**src/rtl/alu_exec_unit.sv**
```systemverilog
// -----------------------------------------------------------------------------
// alu_exec_unit -- command-side driver for the 8-bit ALU.
//
// Takes one command at a time over a valid/ready handshake. It runs the command
// through the internal ALU against accumulator W. It then commits the result
// into W and a 3-bit status register.
// Each command takes three cycles: IDLE (accept), EXEC (commit), DONE (pulse).
//
// Ports (top, alu_exec_unit):
//   i_clk         clock, every state change on the rising edge
//   i_rst         synchronous reset, active-high, wins over everything
//   i_cmd_valid   command present
//   o_cmd_ready   unit accepts a command this cycle (IDLE only)
//   i_cmd_load    1: LOAD W from i_cmd_oper, 0: ALU op i_cmd_opcode
//   i_cmd_opcode  ALU opcode, one of the `ZEROW..`SHFRW encodings
//   i_cmd_oper    operand P (ALU i_oper2) or LOAD value
//   o_w           accumulator W (ALU i_oper1)
//   o_status      [0] zero, [1] negative, [2] carry out
//   o_done        one-cycle pulse, command committed
//   o_err         one-cycle pulse with o_done, illegal opcode
//
// Ports (alu8, combinational):
//   i_opcode, i_oper1, i_oper2 -> o_result, o_status, o_legal
// -----------------------------------------------------------------------------

`ifndef ALU_OPCODES_DEFINED
`define ALU_OPCODES_DEFINED
`define ZEROW 4'h0  // W <= 0
`define ADDWP 4'h1  // W <= W + P, carry = bit 8 of the sum
`define SUBWP 4'h2  // W <= W - P
`define INCRW 4'h3  // W <= W + 1
`define DECRW 4'h4  // W <= W - 1
`define ANDWP 4'h5  // W <= W & P
`define ORWP  4'h6  // W <= W | P
`define XORWP 4'h7  // W <= W ^ P
`define NOTW  4'h8  // W <= ~W
`define CMPWP 4'h9  // status <= flags of W - P, W unchanged
`define MOVPW 4'hA  // W <= P
`define SHFLW 4'hB  // W <= W << 1, carry = old W[7]
`define SHFRW 4'hC  // W <= W >> 1, carry = old W[0]
`endif

// 8-bit ALU.
// Only ADDWP and the two shifts produce a carry. The subtract, compare and
// increment/decrement ops report Z/N only and leave bit 8 at 0. So a
// wrap-around such as INCRW from 8'hFF gives status 3'b001.
module alu8 (
    input  logic [3:0] i_opcode,
    input  logic [7:0] i_oper1,
    input  logic [7:0] i_oper2,
    output logic [7:0] o_result,
    output logic [2:0] o_status,
    output logic       o_legal
);
    logic [8:0] res9;

    always_comb begin
        res9    = 9'd0;
        o_legal = 1'b1;
        case (i_opcode)
            `ZEROW:         res9 = 9'd0;
            `ADDWP:         res9 = {1'b0, i_oper1} + {1'b0, i_oper2};
            `SUBWP, `CMPWP: res9 = {1'b0, i_oper1 - i_oper2};
            `INCRW:         res9 = {1'b0, i_oper1 + 8'd1};
            `DECRW:         res9 = {1'b0, i_oper1 - 8'd1};
            `ANDWP:         res9 = {1'b0, i_oper1 & i_oper2};
            `ORWP:          res9 = {1'b0, i_oper1 | i_oper2};
            `XORWP:         res9 = {1'b0, i_oper1 ^ i_oper2};
            `NOTW:          res9 = {1'b0, ~i_oper1};
            `MOVPW:         res9 = {1'b0, i_oper2};
            `SHFLW:         res9 = {i_oper1, 1'b0};
            `SHFRW:         res9 = {i_oper1[0], 1'b0, i_oper1[7:1]};
            default:        o_legal = 1'b0;
        endcase
    end

    assign o_result = res9[7:0];
    assign o_status = {res9[8], res9[7], (res9[7:0] == 8'd0)};
endmodule

module alu_exec_unit #(
    parameter logic [7:0] W_RESET   = 8'h00,
    parameter bit         STAT_LOAD = 1'b1
) (
    input  logic       i_clk,
    input  logic       i_rst,
    input  logic       i_cmd_valid,
    output logic       o_cmd_ready,
    input  logic       i_cmd_load,
    input  logic [3:0] i_cmd_opcode,
    input  logic [7:0] i_cmd_oper,
    output logic [7:0] o_w,
    output logic [2:0] o_status,
    output logic       o_done,
    output logic       o_err
);
    typedef enum logic [1:0] {
        S_IDLE = 2'd0,
        S_EXEC = 2'd1,
        S_DONE = 2'd2
    } state_t;

    state_t     state_q;
    logic       load_q;
    logic [3:0] opcode_q;
    logic [7:0] oper_q;
    logic [7:0] w_q, w_d;
    logic [2:0] status_q, status_d;
    logic       err_d;
    logic       ready_q, done_q, err_q;

    logic [7:0] alu_result;
    logic [2:0] alu_status;
    logic       alu_legal;

    // The ALU sees only registered values. No path runs from i_cmd_* to any output.
    alu8 u_alu (
        .i_opcode (opcode_q),
        .i_oper1  (w_q),
        .i_oper2  (oper_q),
        .o_result (alu_result),
        .o_status (alu_status),
        .o_legal  (alu_legal)
    );

    // Commit values. They are only used on the edge that ends EXEC.
    always_comb begin
        w_d      = w_q;
        status_d = status_q;
        err_d    = 1'b0;
        if (load_q) begin
            w_d = oper_q;
            if (STAT_LOAD)
                status_d = {1'b0, oper_q[7], (oper_q == 8'd0)};
        end else if (!alu_legal) begin
            err_d = 1'b1;
        end else if (opcode_q == `CMPWP) begin
            status_d = alu_status;
        end else begin
            w_d      = alu_result;
            status_d = alu_status;
        end
    end

    always_ff @(posedge i_clk) begin
        if (i_rst) begin
            state_q  <= S_IDLE;
            load_q   <= 1'b0;
            opcode_q <= 4'd0;
            oper_q   <= 8'd0;
            w_q      <= W_RESET;
            status_q <= 3'b000;
            ready_q  <= 1'b1;
            done_q   <= 1'b0;
            err_q    <= 1'b0;
        end else begin
            case (state_q)
                S_IDLE: begin
                    done_q <= 1'b0;
                    err_q  <= 1'b0;
                    if (i_cmd_valid && ready_q) begin
                        load_q   <= i_cmd_load;
                        opcode_q <= i_cmd_opcode;
                        oper_q   <= i_cmd_oper;
                        ready_q  <= 1'b0;
                        state_q  <= S_EXEC;
                    end
                end
                S_EXEC: begin
                    w_q      <= w_d;
                    status_q <= status_d;
                    done_q   <= 1'b1;
                    err_q    <= err_d;
                    state_q  <= S_DONE;
                end
                S_DONE: begin
                    // ready rises only now. A held i_cmd_valid is therefore taken
                    // again one edge later, not on this one.
                    done_q  <= 1'b0;
                    err_q   <= 1'b0;
                    ready_q <= 1'b1;
                    state_q <= S_IDLE;
                end
                default: begin
                    ready_q <= 1'b1;
                    done_q  <= 1'b0;
                    err_q   <= 1'b0;
                    state_q <= S_IDLE;
                end
            endcase
        end
    end

    assign o_cmd_ready = ready_q;
    assign o_w         = w_q;
    assign o_status    = status_q;
    assign o_done      = done_q;
    assign o_err       = err_q;
endmodule

```
**config.mk**
```make
export PLATFORM = ihp-sg13g2
export DESIGN_NAME = alu_exec_unit
export DESIGN_NICKNAME = d
export VERILOG_FILES = /design/src/rtl/alu_exec_unit.sv
export SDC_FILE = /design/constraint.sdc
export NUM_CORES = 1
export LEC_CHECK = 0
export ABC_AREA = 1
export BUFFER_PORTS_ARGS = -buffer_cell sg13g2_buf_2
export CAP_MARGIN = 20
export CORE_UTILIZATION = 47
export DETAILED_ROUTE_END_ITERATION = 6
export PLACE_DENSITY = 0.64
export SYNTH_ARGS = -nofsm -noshare
export SYNTH_HDL_FRONTEND = slang
export SYNTH_SLANG_ARGS = --single-unit
```
**constraint.sdc**
```tcl
create_clock -name i_clk -period 4.15 [get_ports i_clk]
set_input_delay 0.83 -clock i_clk [delete_from_list [all_inputs] [get_ports i_clk]]
set_output_delay 0.83 -clock i_clk [all_outputs]
set_load 0.1 [all_outputs]
```
Word-level counts from Yosys, hierarchy flattened:

Cells that the tools add are included.

* bits of input ports: 16
* register bits after elaboration: 29
* logic and storage cells: 59
* output and inout port bits: 14

* add/sub/neg operators: 4
* equal/unequal tests: 15
* reduce and logical (&&, ||, !) cells: 13
* bitwise logic cells: 5
* mux-type cells: 13

Operator list (number)
* 9-bit case mux with 11 select lines: 1
* 8-bit two-way mux: 3
* 4-bit equality test, second input constant: 5
* 4-bit by 3-bit equality test with 1-bit output, second input constant: 4
* 8-bit logical NOT: 2
* 13-bit OR reduction: 1
* 8-bit by 8-bit adder with 9-bit output: 1
* 8-bit by 1-bit adder with 8-bit output, second input constant: 1
* 8-bit AND: 1
* 4-bit by 2-bit equality test with 1-bit output, second input constant: 2
* 8-bit inverter: 1
* 8-bit bitwise OR: 1
* 8-bit by 1-bit subtractor with 8-bit output, second input constant: 1
* 8-bit subtractor: 1
* 8-bit XOR: 1
* 3-bit two-way mux: 2
* 2-bit AND reduction: 3
* 4-bit by 1-bit equality test with 1-bit output, second input constant: 1
* 4-bit logical NOT: 1
* 1-bit two-way mux: 4
* 2-bit inequality test, second input constant: 2
* 2-bit case mux with 2 select lines: 1
* 3-bit AND reduction: 1
* 3-bit OR reduction: 1
* 8 further kinds: 8

Logic depth before layout (Yosys ltp):

Gate-level depths: netlist of the first run.

* depth in word-level cells: 6
* mapped depth: 22
* gate-level depth less buffers: 22

Hierarchy:

A second synthesis of the first run with hierarchy kept.

* cell total of the unflattened synthesis: 388
* area total of the unflattened synthesis: 4508.1 um2

By module, submodules not included
* alu_exec_unit: times used 1, area each 2567.4 um2, cells each 169, seq. area each 1420.7 um2
* alu8: times used 1, area each 1940.7 um2, cells each 219, seq. area each 0.0 um2

Least setup slack after synthesis of the first run:

No wires, ideal clock.

* path kind: register to register
* start: register w_q[0] (netlist: o_w[0])
* end: register w_q[7] (netlist: o_w[7])
* arrival: 1.807 ns
* library setup time: 0.127 ns
* clock period less this slack: 1.935 ns
* required time: 4.023 ns
* setup slack: 2.215 ns
* cell stages (with the launch flop): 16
* buffers on the path: 0
* cell sequence: dfrbpq_1 nand2_1 o21ai_1 nand2_1 nand2_1 nand2_1 nand2_2 a21oi_2 o21ai_1 nand2_1 nand2_1 xor2_1 a21oi_1 nand3_1 nand2_2 a21oi_2

* cells in the longest elaborated chain, start to end: 5
* elaborated cells between the ends (all ways): 8
* those cells by class: 4 x add/sub; 4 x mux

Ends and longest elaborated chain
* from (decl): line 107 `logic [7:0] w_q, w_d;`
* from (signal assigned): line 170 `w_q <= w_d;`
* 8-bit by 1-bit subtractor with 8-bit output (tied with other cells): line 65 `` `DECRW: res9 = {1'b0, i_oper1 - 8'd1}; ``
* 9-bit case mux with 11 select lines *: line 60 `case (i_opcode)`
* 8-bit two-way mux *: line 137 `` end else if (opcode_q == `CMPWP) begin ``
* 8-bit two-way mux *: line 135 `end else if (!alu_legal) begin`
* 8-bit two-way mux *: line 131 `if (load_q) begin`

Mark *: on every way between the ends. The rest lies on a longest branch, timed or not. The select of a mux whose other input is x is not followed.
A chain may end at the register's enable or synchronous reset.

Final worst setup path of the first run:

* start: register opcode_q[1]
* end: register status_q[1] (netlist: o_status[1])

* cells in the longest elaborated chain, start to end: 5
* elaborated cells between the ends (all ways): 21
* those cells by class: 12 x eq/ne; 4 x mux; 5 x reduce/logical

Ends and longest elaborated chain
* from (decl): line 105 `logic [3:0] opcode_q;`
* from (signal assigned): line 163 `opcode_q <= i_cmd_opcode;`
* 4-bit equality test (tied with other cells): line 60
* 2-bit OR reduction / 13-bit OR reduction (equally long branches)
* 9-bit case mux with 11 select lines / 1-bit two-way mux (equally long branches): line 60
* 3-bit two-way mux / 2-bit nonzero test (equally long branches)
* 3-bit two-way mux / 2-bit AND reduction (equally long branches)
* to (signal assigned): line 171 `status_q <= status_d;`
* to (decl): line 108 `logic [2:0] status_q, status_d;`

Parallel ways exist; a longest one is shown, timed or not. The select of a mux whose other input is x is not followed.

==> results of run 1 <==
## per-stage QoR
| stage | hold slack (ns) | utilization, % | area [µm²] |
|---|---|---|---|
| 2_1_floorplan | 0.279 | - | 4420 |
| 3_3_place_gp | 0.299 | 54.9 | 4680 |
| 3_5_place_dp | 0.303 | 54.9 | 4680 |
| 4_1_cts | 0.318 | 56.6 | 4830 |
| 5_1_grt | 0.342 | 56.6 | 4830 |
| 6_report | 0.312 | 56.6 | 4830 |
## placed cells by master (no fill, tap or decap), types with 2 or more instances in the layout
master / instances
nand3_1: 18
a21oi_2: 4
inv_4: 2
buf_1: 11
buf_2: 29
nor2_2: 4
nand2_1: 52
xnor2_1: 6
dfrbpq_1: 29
tiehi: 29
nor2_1: 33
nand4_1: 2
buf_4: 9
nor3_1: 4
nand2_2: 14
a22oi_1: 9
xor2_1: 6
inv_1: 43
o21ai_1: 46
a21o_1: 2
nor4_1: 3
nand3b_1: 2
nor2b_1: 4
a21oi_1: 44
a221oi_1: 4
nand2b_1: 6
## power groups by stage
stage / sequential, W / clock [W] / combinational [W]
after floorplan: 0.000446 / 0 / 0.000131
after global placement: 0.000424 / 0 / 0.000200
after detailed placement: 0.000425 / 0 / 0.000200
after CTS: 0.000420 / 0.000159 / 0.000201
after global routing: 0.000423 / 0.000169 / 0.000225
final: 0.000420 / 0.000154 / 0.000202
## area by class of cell
cell class | count | area (µm²)
Tie cell | 29 | 210
Clock buffer | 9 | 131
Inverter | 43 | 247
Fill cell | 511 | 3710
Sequential cell | 29 | 1420
Multi-Input combinational cell | 266 | 2460
Clock inverter | 3 | 16.3
Timing Repair Buffer | 40 | 343
## metal layers
layer	wire length, µm	part of all wire, %
Metal5	0	0
Metal2	4650	50
Metal4	435	4.6
Metal3	4280	46
## critical path, cell delays in order, from the launching register on
cell and delay (ns):
dfrbpq_1 0.23, nand2_2 0.07, nand2b_2 0.15, inv_4 0.05, nor2_1 0.12, nor2_2 0.06
o21ai_1 0.16, nand2_1 0.10, nand2_2 0.05, nand2_2 0.06, nand2_2 0.04, nand2_2 0.05
nand2_2 0.05, nand2_2 0.06, nand2_2 0.05, nand2_2 0.06, nand2_1 0.04, nand2_1 0.05
nand3_1 0.07, nand3_1 0.12, nand2_2 0.07, a21oi_2 0.06
## cell families (layout without fill, tap and decap cells)
kind of cell / after synthesis / count (layout) / share of synthesized area (%)
and+or+nand+nor: 145 / 145 / 29.2
DFF: 29 / 29 / 33.7
xor gates and xnor gates: 12 / 12 / 4.13
buffers and inverters: 52 / 95 / 7.79
AOI/OAI and AO/OA: 109 / 109 / 25.0
other: 1 / 29 / 0.172
## path summary, 6_finish.rpt
| path | from | endpoint | slack (ns) | cells past startpoint |
|---|---|---|---|---|
| max | opcode_q[1] | o_status[1] | 2.26 | 21 |
| min | state_q[0] | state_q[1] | 0.31 | 2 |
| max reg2reg | opcode_q[1] | o_status[1] | 2.26 | 21 |
| min reg2reg | state_q[0] | state_q[1] | 0.31 | 2 |
## registers in the layout (all words and copies together) (netlist names)
register,count
opcode_q,4
state_q,2
o_w,8
o_done,1
o_status,3
oper_q,8
o_err,1
o_cmd_ready,1
load_q,1
==> out/results.txt, run 1 <==
Area Overhead vs Synth = 14.5%
Starting Density = 49.4%
Setup Skew = 0.00264 ns
Cell Rows = 24
final cell count without fillers = 419
RSZ-0062 raised after global routing = false
# diodes = 0
Synth area leader = dfrbpq_1
Setup violations, final = 0
Tot GR Track Use = 7.91%
Root Driver = buf_4
VDD IR max = 1.95 mV
grt Metal3 use = 12.5%
# IOs = 30
postcts setup bufs = 0
Clock power frac = 19.8%
Pwr Total = 0.000776 W
Tmin final = 1.89 ns
die height = 130 µm
Max Slew Vio Count = 0
maximum clock frequency = 529 MHz
Core ar. = 8530 µm²
PnR worst setup slack = 2.26 ns
slew margin rel. = 79.8%
Final nets = 434
most frequent cell after synthesis = nand2_1
detailed-placement wirelength estimate = 7350 µm
Switching Fraction = 29.4%
Fin. Hold Viols = 0
Post-DRT Antenna Nets = 0
Post-CTS Hold Buffers = 0
first-pass GRT wire length = 15,100 µm
Pleak = 248 nW
busiest grt layer = Metal2
Hold Path Class = reg -> reg
post-synthesis cell count = 348
Post-Route WL = 9370 µm
CTS H-Tree Depth = 3
Die X = 130 µm
Syn Area/Cell = 12.1 µm²
worst skew pair latency = 0.22 ns
CTS clk-pin slew, worst paths = 0.04 ns
grt total ovfl = 0
setup TNS = 0 ns
Detailed Routing Iterations Pass 1 = 4
Place WS = 2.28 ns
Post-CTS Resized = 0
initial antenna violation count = 0
CTS sink cnt = 29
dominant synthesized flop cell = dfrbpq_1
post-synth top area share = 33.7%
die area = 16,800 µm²
vias = 2,516
Final GP Congestion = 0.487
top cells by area, synth = dfrbpq_1, o21ai_1, a21oi_1
Slew @ Worst Pin = 0.507 ns
top post-synthesis cells by count = nand2_1, o21ai_1, a21oi_1
internal power = 0.000548 W
switching power = 0.000228 W
tap cells = 0
largest net degree at the start of global routing = 9
TritonCTS buffer count = 9
Worst EP arrival = 1.99 ns
Combinational Power Share = 26.0%
Seq/Total Area, Yosys = 33.7%
DR DRC count = 0
highest net fanout along the worst path = 6
max-fanout violation count = 0
status = finished clean
CTS tree = built
GR Metal2 Demand/Resource = 19.9%
violation count after the first detailed-routing iteration = 207
Crit Path Category = reg -> reg
number of synthesized register bits = 29
share of cells above drive strength 1 = 15.5%
Metal4 Usage GRT = 0.193%
count of cell types in the netlist = 29
Max-cap violations = 0
placed insts = 407
Final period util = 45.5%
DR WL/cell = 22.4 µm
IO buf count = 29
Synth Warn # = 1
mean number of vias per cell = 6.00
clk buf depth = 2
vias in the first global route = 2,453
Startpoint Class = flop
Seq pwr share = 54.2%
Required @ worst endpoint = 4.25 ns
Synth Cell Area = 4220 µm²
Critical Path End Type = flop
Pwr Density = 161 nW/µm²
(Power assumes the default switching activity.)
==> run 2, diff against run 1 <==
Settings changed: PLACE_DENSITY 0.64 to 0.66.
Clock period 4.15 ns to 1.7 ns, I/O delays scaled along.
==> out/results.txt, run 2 (synthesis results as in run 1) <==
final cell count without fillers = 468 (+12%)
Fin. Hold Viols = 0 (unchanged)
Post-DRT Antenna Nets = 0 (unchanged)
detailed-placement wirelength estimate = 7830 µm (+6.5%)
Cell Rows = 24 (unchanged)
DR WL/cell = 22.0 µm (-1.5%)
violation count after the first detailed-routing iteration = 227 (+9.7%)
initial antenna violation count = 0 (unchanged)
first-pass GRT wire length = 16,200 µm (+7.3%)
Max-cap violations = 0 (unchanged)
Required @ worst endpoint = 1.80 ns (-2.45 ns)
Pwr Total = 0.00197 W (+150%)
Tmin final = 1.76 ns (-0.132 ns)
Slew @ Worst Pin = 0.318 ns (-0.188 ns)
VDD IR max = 5.13 mV (+160%)
fill cell total of the finished layout = 510 (-0.20%)
Worst Hold Depth = 2 (unchanged)
CTS tree = built
# diodes = 0 (unchanged)
maximum clock frequency = 569 MHz (+7.5%)
Hold Path Class = in -> reg
most frequent cells in the layout = buf_1, o21ai_1, nand2_1, inv_1, a21oi_1
placed insts = 443 (+8.8%)
tap cells = 0 (unchanged)
Pleak = 222 nW (-10%)
max-fanout violation count = 0 (unchanged)
CTS H-Tree Depth = 3 (unchanged)
Area Overhead vs Synth = 24.8%
highest net fanout along the worst path = 5 (-1)
PnR worst setup slack = -0.0571 ns (-2.32 ns)
Pwr Density = 375 nW/µm² (+130%)
Final GP Congestion = 0.489 (+0.25%)
Crit Path Category = reg -> reg
Reg2Reg Depth = 18 (-14%)
IO buf count = 29 (unchanged)
Tot GR Track Use = 8.42% (+0.51 points)
largest net degree at the start of global routing = 9 (unchanged)
die height = 130 µm (unchanged)
Detailed Routing Iterations Pass 1 = 5 (+1)
Die X = 130 µm (unchanged)
Place WS = -0.0338 ns (-2.32 ns)
clk buf depth = 2 (unchanged)
CTS sink cnt = 29 (unchanged)
Worst EP arrival = 1.86 ns (-0.13 ns)
Final period util = 103% (+58 points)
# IOs = 30 (unchanged)
Final nets = 483 (+11%)
share of cells above drive strength 1 = 18.6% (+3.1 points)
Core ar. = 8530 µm² (unchanged)
Post-Route WL = 10,300 µm (+10%)
status = finished with violations
cell area after layout = 5260 µm² (+9.0%)
die area = 16,800 µm² (unchanged)
slew margin rel. = 87.3% (+7.5 points)
Setup Skew = 0.00837 ns (+0.00573 ns)
CTS clk-pin slew, worst paths = 0.04 ns (about the same)
grt total ovfl = 0 (unchanged)
Root Driver = buf_4
Starting Density = 49.4% (unchanged)
Max Slew Vio Count = 0 (unchanged)
failing checks = setup timing
RSZ-0062 raised after global routing = true
worst skew pair latency = 0.23 ns (about the same)
vias in the first global route = 2,668 (+8.8%)
TritonCTS buffer count = 9 (unchanged)
placed instance area = 4970 µm² (+6.0%)
DR DRC count = 0 (unchanged)
Startpoint Class = flop
Critical Path End Type = flop
mean number of vias per cell = 5.89 (-1.9%)
vias = 2,756 (+9.5%)
Setup violations, final = 3 (+3)
commonest non-fill, non-tap cell in the layout = buf_1
## run 2: cell types whose count changed in the layout (fill, tap and decap cells not counted), sizes merged
cell | previous run | this run
buf | 49 | 98
## run 2: stage by stage
stage | TNS (ns) | utilization (%) | hold WS (ns)
6_report | -0.0887 | 61.7 | 0.306
2_1_floorplan | -0.0376 | - | 0.279
3_5_place_dp | -0.0911 | 58.2 | 0.300
5_1_grt | -0.645 | 61.7 | 0.285
3_3_place_gp | 0 | 58.2 | 0.300
4_1_cts | 0 | 60.5 | 0.294
## run 2: timing repair
action | 4_1_cts | 5_1_grt
hold buffers | 0 | 0
pin swaps | 2 | 10
setup buffers | 5 | 9
setup endpoints to repair | 4 | 5
resized for setup | 4 | 9
hold endpoints to repair | 0 | 0
## run 2: area by class of cell
type,count,area [µm²],area share (%)
clock buffer,9,131,2.48
clock inverter,3,16.3,0.310
inverter,43,247,4.69
multi-input combinational,266,2520,47.9
sequential,29,1430,27.2
tie,29,210,4.00
timing repair buffer,89,708,13.4
## run 2: path summary, 6_finish.rpt
path               startpoint           to  slack (ns)
hold reg to reg   o_status[2]  o_status[2]        0.31
setup reg to reg  opcode_q[2]  o_status[0]       -0.06
hold / removal          i_rst       o_w[4]        0.31
setup / recovery  opcode_q[2]  o_status[0]       -0.06
## run 2: power by group
part	total [W]	internal, W	switching (W)
logic	0.000569	0.000197	0.000372
registers	0.00103	0.000987	0.0000404
clock network	0.000378	0.000198	0.000179
total	0.00197	0.00138	0.000591
## run 2: worst max-delay path: stages (launching register included)
cell and delay, ns:
dfrbpq_2 0.22, inv_4 0.03, nor2_2 0.08, nand2_2 0.12
nand2_2 0.06, nand3_1 0.12, o21ai_1 0.09, nand2_1 0.10
nand2_2 0.05, nand2_2 0.06, nand2_2 0.05, nand2_2 0.06
nand2_1 0.04, o21ai_1 0.09, nor4_2 0.13, nand2b_1 0.10
nor2_1 0.07, nand3_1 0.07, a21oi_1 0.08
## run 2: metal layers
| layer | track usage [%] | routed length [µm] | share of wire [%] | vias up |
|---|---|---|---|---|
| Metal5 | 0 | 52 | 0.50 | - |
| Metal4 | 0.248 | 794 | 7.7 | 6 |
| Metal3 | 13.0 | 4330 | 42 | 137 |
| Metal2 | 21.5 | 5130 | 50 | 1204 |
| Metal1 | - | - | - | 1409 |
==> run 3, diff against run 2 <==
Settings changed: CORE_UTILIZATION 47 to 54, PLACE_DENSITY 0.66 to 0.75.
==> out/results.txt, run 3 (synthesis results as in run 1) <==
detailed-placement wirelength estimate = 7910 µm (+1.0%)
vias in the first global route = 2,583 (-3.2%)
grt total ovfl = 0 (unchanged)
Core ar. = 7640 µm² (-11%)
mean number of vias per cell = 5.79 (-1.6%)
delay-heaviest family, CP = simple AND/OR/NAND/NOR gates
Hold Path Class = in -> reg
TritonCTS buffer count = 9 (unchanged)
# IOs = 30 (unchanged)
Startpoint Class = flop
PnR worst setup slack = -0.0161 ns (+0.0411 ns)
vias = 2,682 (-2.7%)
Final GP Congestion = 0.514 (+5.3%)
Detailed Routing Iterations Pass 1 = 4 (-1)
Worst Hold Depth = 2 (unchanged)
largest net degree at the start of global routing = 9 (unchanged)
Critical Path End Type = flop
share of cells above drive strength 1 = 18.4% (-0.23 points)
Post-DRT Antenna Nets = 0 (unchanged)
number of cells on the critical path = 19 (+1)
CTS tree = built
Metal4 wire length = 655 µm (-18%)
Setup Skew = 0.0125 ns (+0.00413 ns)
Setup violations, final = 2 (-1)
Critical path buffers and inverters = 2 (+1)
critical path, cell by cell = nand2_2 -> nand2b_2 -> inv_4 -> buf_1 -> a21oi_2 -> xnor2_1 -> nand2_2 -> nand2_2 -> nand2_2 -> nand2_2 -> nand2_2 -> nand2_2 -> nand2_2 -> nand2_1 -> nand2_1 -> nand3_1 -> nand3_1 -> nand2_2 -> a21oi_2
Max-cap violations = 0 (unchanged)
Crit Path Category = reg -> reg
clk buf depth = 2 (unchanged)
Hold WS = 0.292 ns (-0.0142 ns)
Tmin final = 1.72 ns (-0.0411 ns)
Slew @ Worst Pin = 0.436 ns (+0.118 ns)
Worst EP arrival = 1.81 ns (-0.05 ns)
maximum clock frequency = 583 MHz (+2.4%)
DR WL/cell = 21.7 µm (-1.5%)
failing checks = setup timing
highest net fanout along the worst path = 6 (+1)
Post-CTS Hold Buffers = 0 (unchanged)
tap cells = 0 (unchanged)
CTS clk-pin slew, worst paths = 0.04 ns (about the same)
Place WS = -0.0311 ns (+0.00266 ns)
violation count after the first detailed-routing iteration = 250 (+10%)
Reg2Reg Depth = 19 (+1)
DR DRC count = 0 (unchanged)
die area = 15,200 µm² (-9.6%)
VDD IR max = 4.19 mV (-18%)
Die X = 123 µm (-4.9%)
Tot GR Track Use = 9.09% (+0.67 points)
status = finished with violations
commonest non-fill, non-tap cell in the layout = buf_1
CTS H-Tree Depth = 3 (unchanged)
Final nets = 474 (-1.9%)
Pleak = 166 nW (-25%)
Pwr Total = 0.00199 W (+0.70%)
slew margin rel. = 82.6% (-4.7 points)
Root Driver = buf_4
Starting Density = 55.2% (+5.8 points)
critical path's slowest cell = dfrbpq_2
Required @ worst endpoint = 1.80 ns (about the same)
# diodes = 0 (unchanged)
cell repeated most along the worst path = nand2_2
Fin. Hold Viols = 0 (unchanged)
Area Overhead vs Synth = 23.9%
die height = 123 µm (-4.9%)
Metal2 Routed Length = 5080 µm (-0.98%)
first-pass GRT wire length = 15,800 µm (-2.4%)
worst skew pair latency = 0.23 ns (about the same)
IO buf count = 29 (unchanged)
RSZ-0062 raised after global routing = true
Final period util = 101% (-2.4 points)
Metal3 WL post-DR = 4200 µm (-3.0%)
most frequent cells in the layout = buf_1, nand2_1, o21ai_1, inv_1, a21oi_1
max-fanout violation count = 0 (unchanged)
Pwr Density = 380 nW/µm² (+1.4%)
Slowest Stage Delay on Critical Path = 0.22 ns (about the same)
Post-Route WL = 10,000 µm (-2.5%)
Max Slew Vio Count = 0 (unchanged)
CTS sink cnt = 29 (unchanged)
initial antenna violation count = 0 (unchanged)
Cell Rows = 23 (-4.2%)
-- run 3: changes by cell type in the layout (fill, tap and decap cells not counted) --
cell      delta
buf_1        -3
buf_2        -3
buf_4        +1
dfrbpq_1     -2
dfrbpq_2     +2
nand2_1      +3
nand2_2      -3
nand2b_1     -1
nand2b_2     +1
-- run 3: cell type report --
class	count	area, µm²
Multi-Input combinational cell	266	2510
Fill cell	440	2410
Sequential cell	29	1440
Inverter	43	247
Timing Repair Buffer	80	644
Clock inverter	3	16.3
Clock buffer	13	160
Tie cell	29	210
-- run 3: path summary, 6_finish.rpt --
path / from / endpoint / slack, ns
worst max-delay path: opcode_q[1] / o_status[1] / -0.02
worst min register to register: o_status[2] / o_status[2] / 0.32
worst min-delay path: i_rst / o_status[2] / 0.29
worst max register to register: opcode_q[1] / o_status[1] / -0.02
-- run 3: repair_timing --
item,CTS,global route
endpoints found under the setup margin,3,4
setup buffers,2,9
resized for setup,2,10
pin swaps,0,9
-- run 3: stage by stage --
stage | cell area (µm²) | setup TNS, ns | util [%] | instances
4_1_cts | 5110 | 0 | 67.0 | 454
2_1_floorplan | 4440 | -0.0376 | - | 376
3_5_place_dp | 4910 | -0.0575 | 64.3 | 436
5_1_grt | 5230 | -0.475 | 68.4 | 463
3_3_place_gp | 4910 | 0 | 64.3 | 436
6_report | 5230 | -0.0275 | 68.4 | 463
-- run 3: layer usage --
layer / track usage (%) / vias up / part of all wire, %
Metal5: 0 / - / 1.1
Metal3: 13.8 / 107 / 42
Metal2: 23.8 / 1172 / 51
Metal4: 0.154 / 12 / 6.5
Metal1: - / 1391 / -
-- run 3: power by group --
group          internal [W]  switching [W]
combinational      0.000187       0.000359
clock              0.000225       0.000186
sequential         0.000988      0.0000434
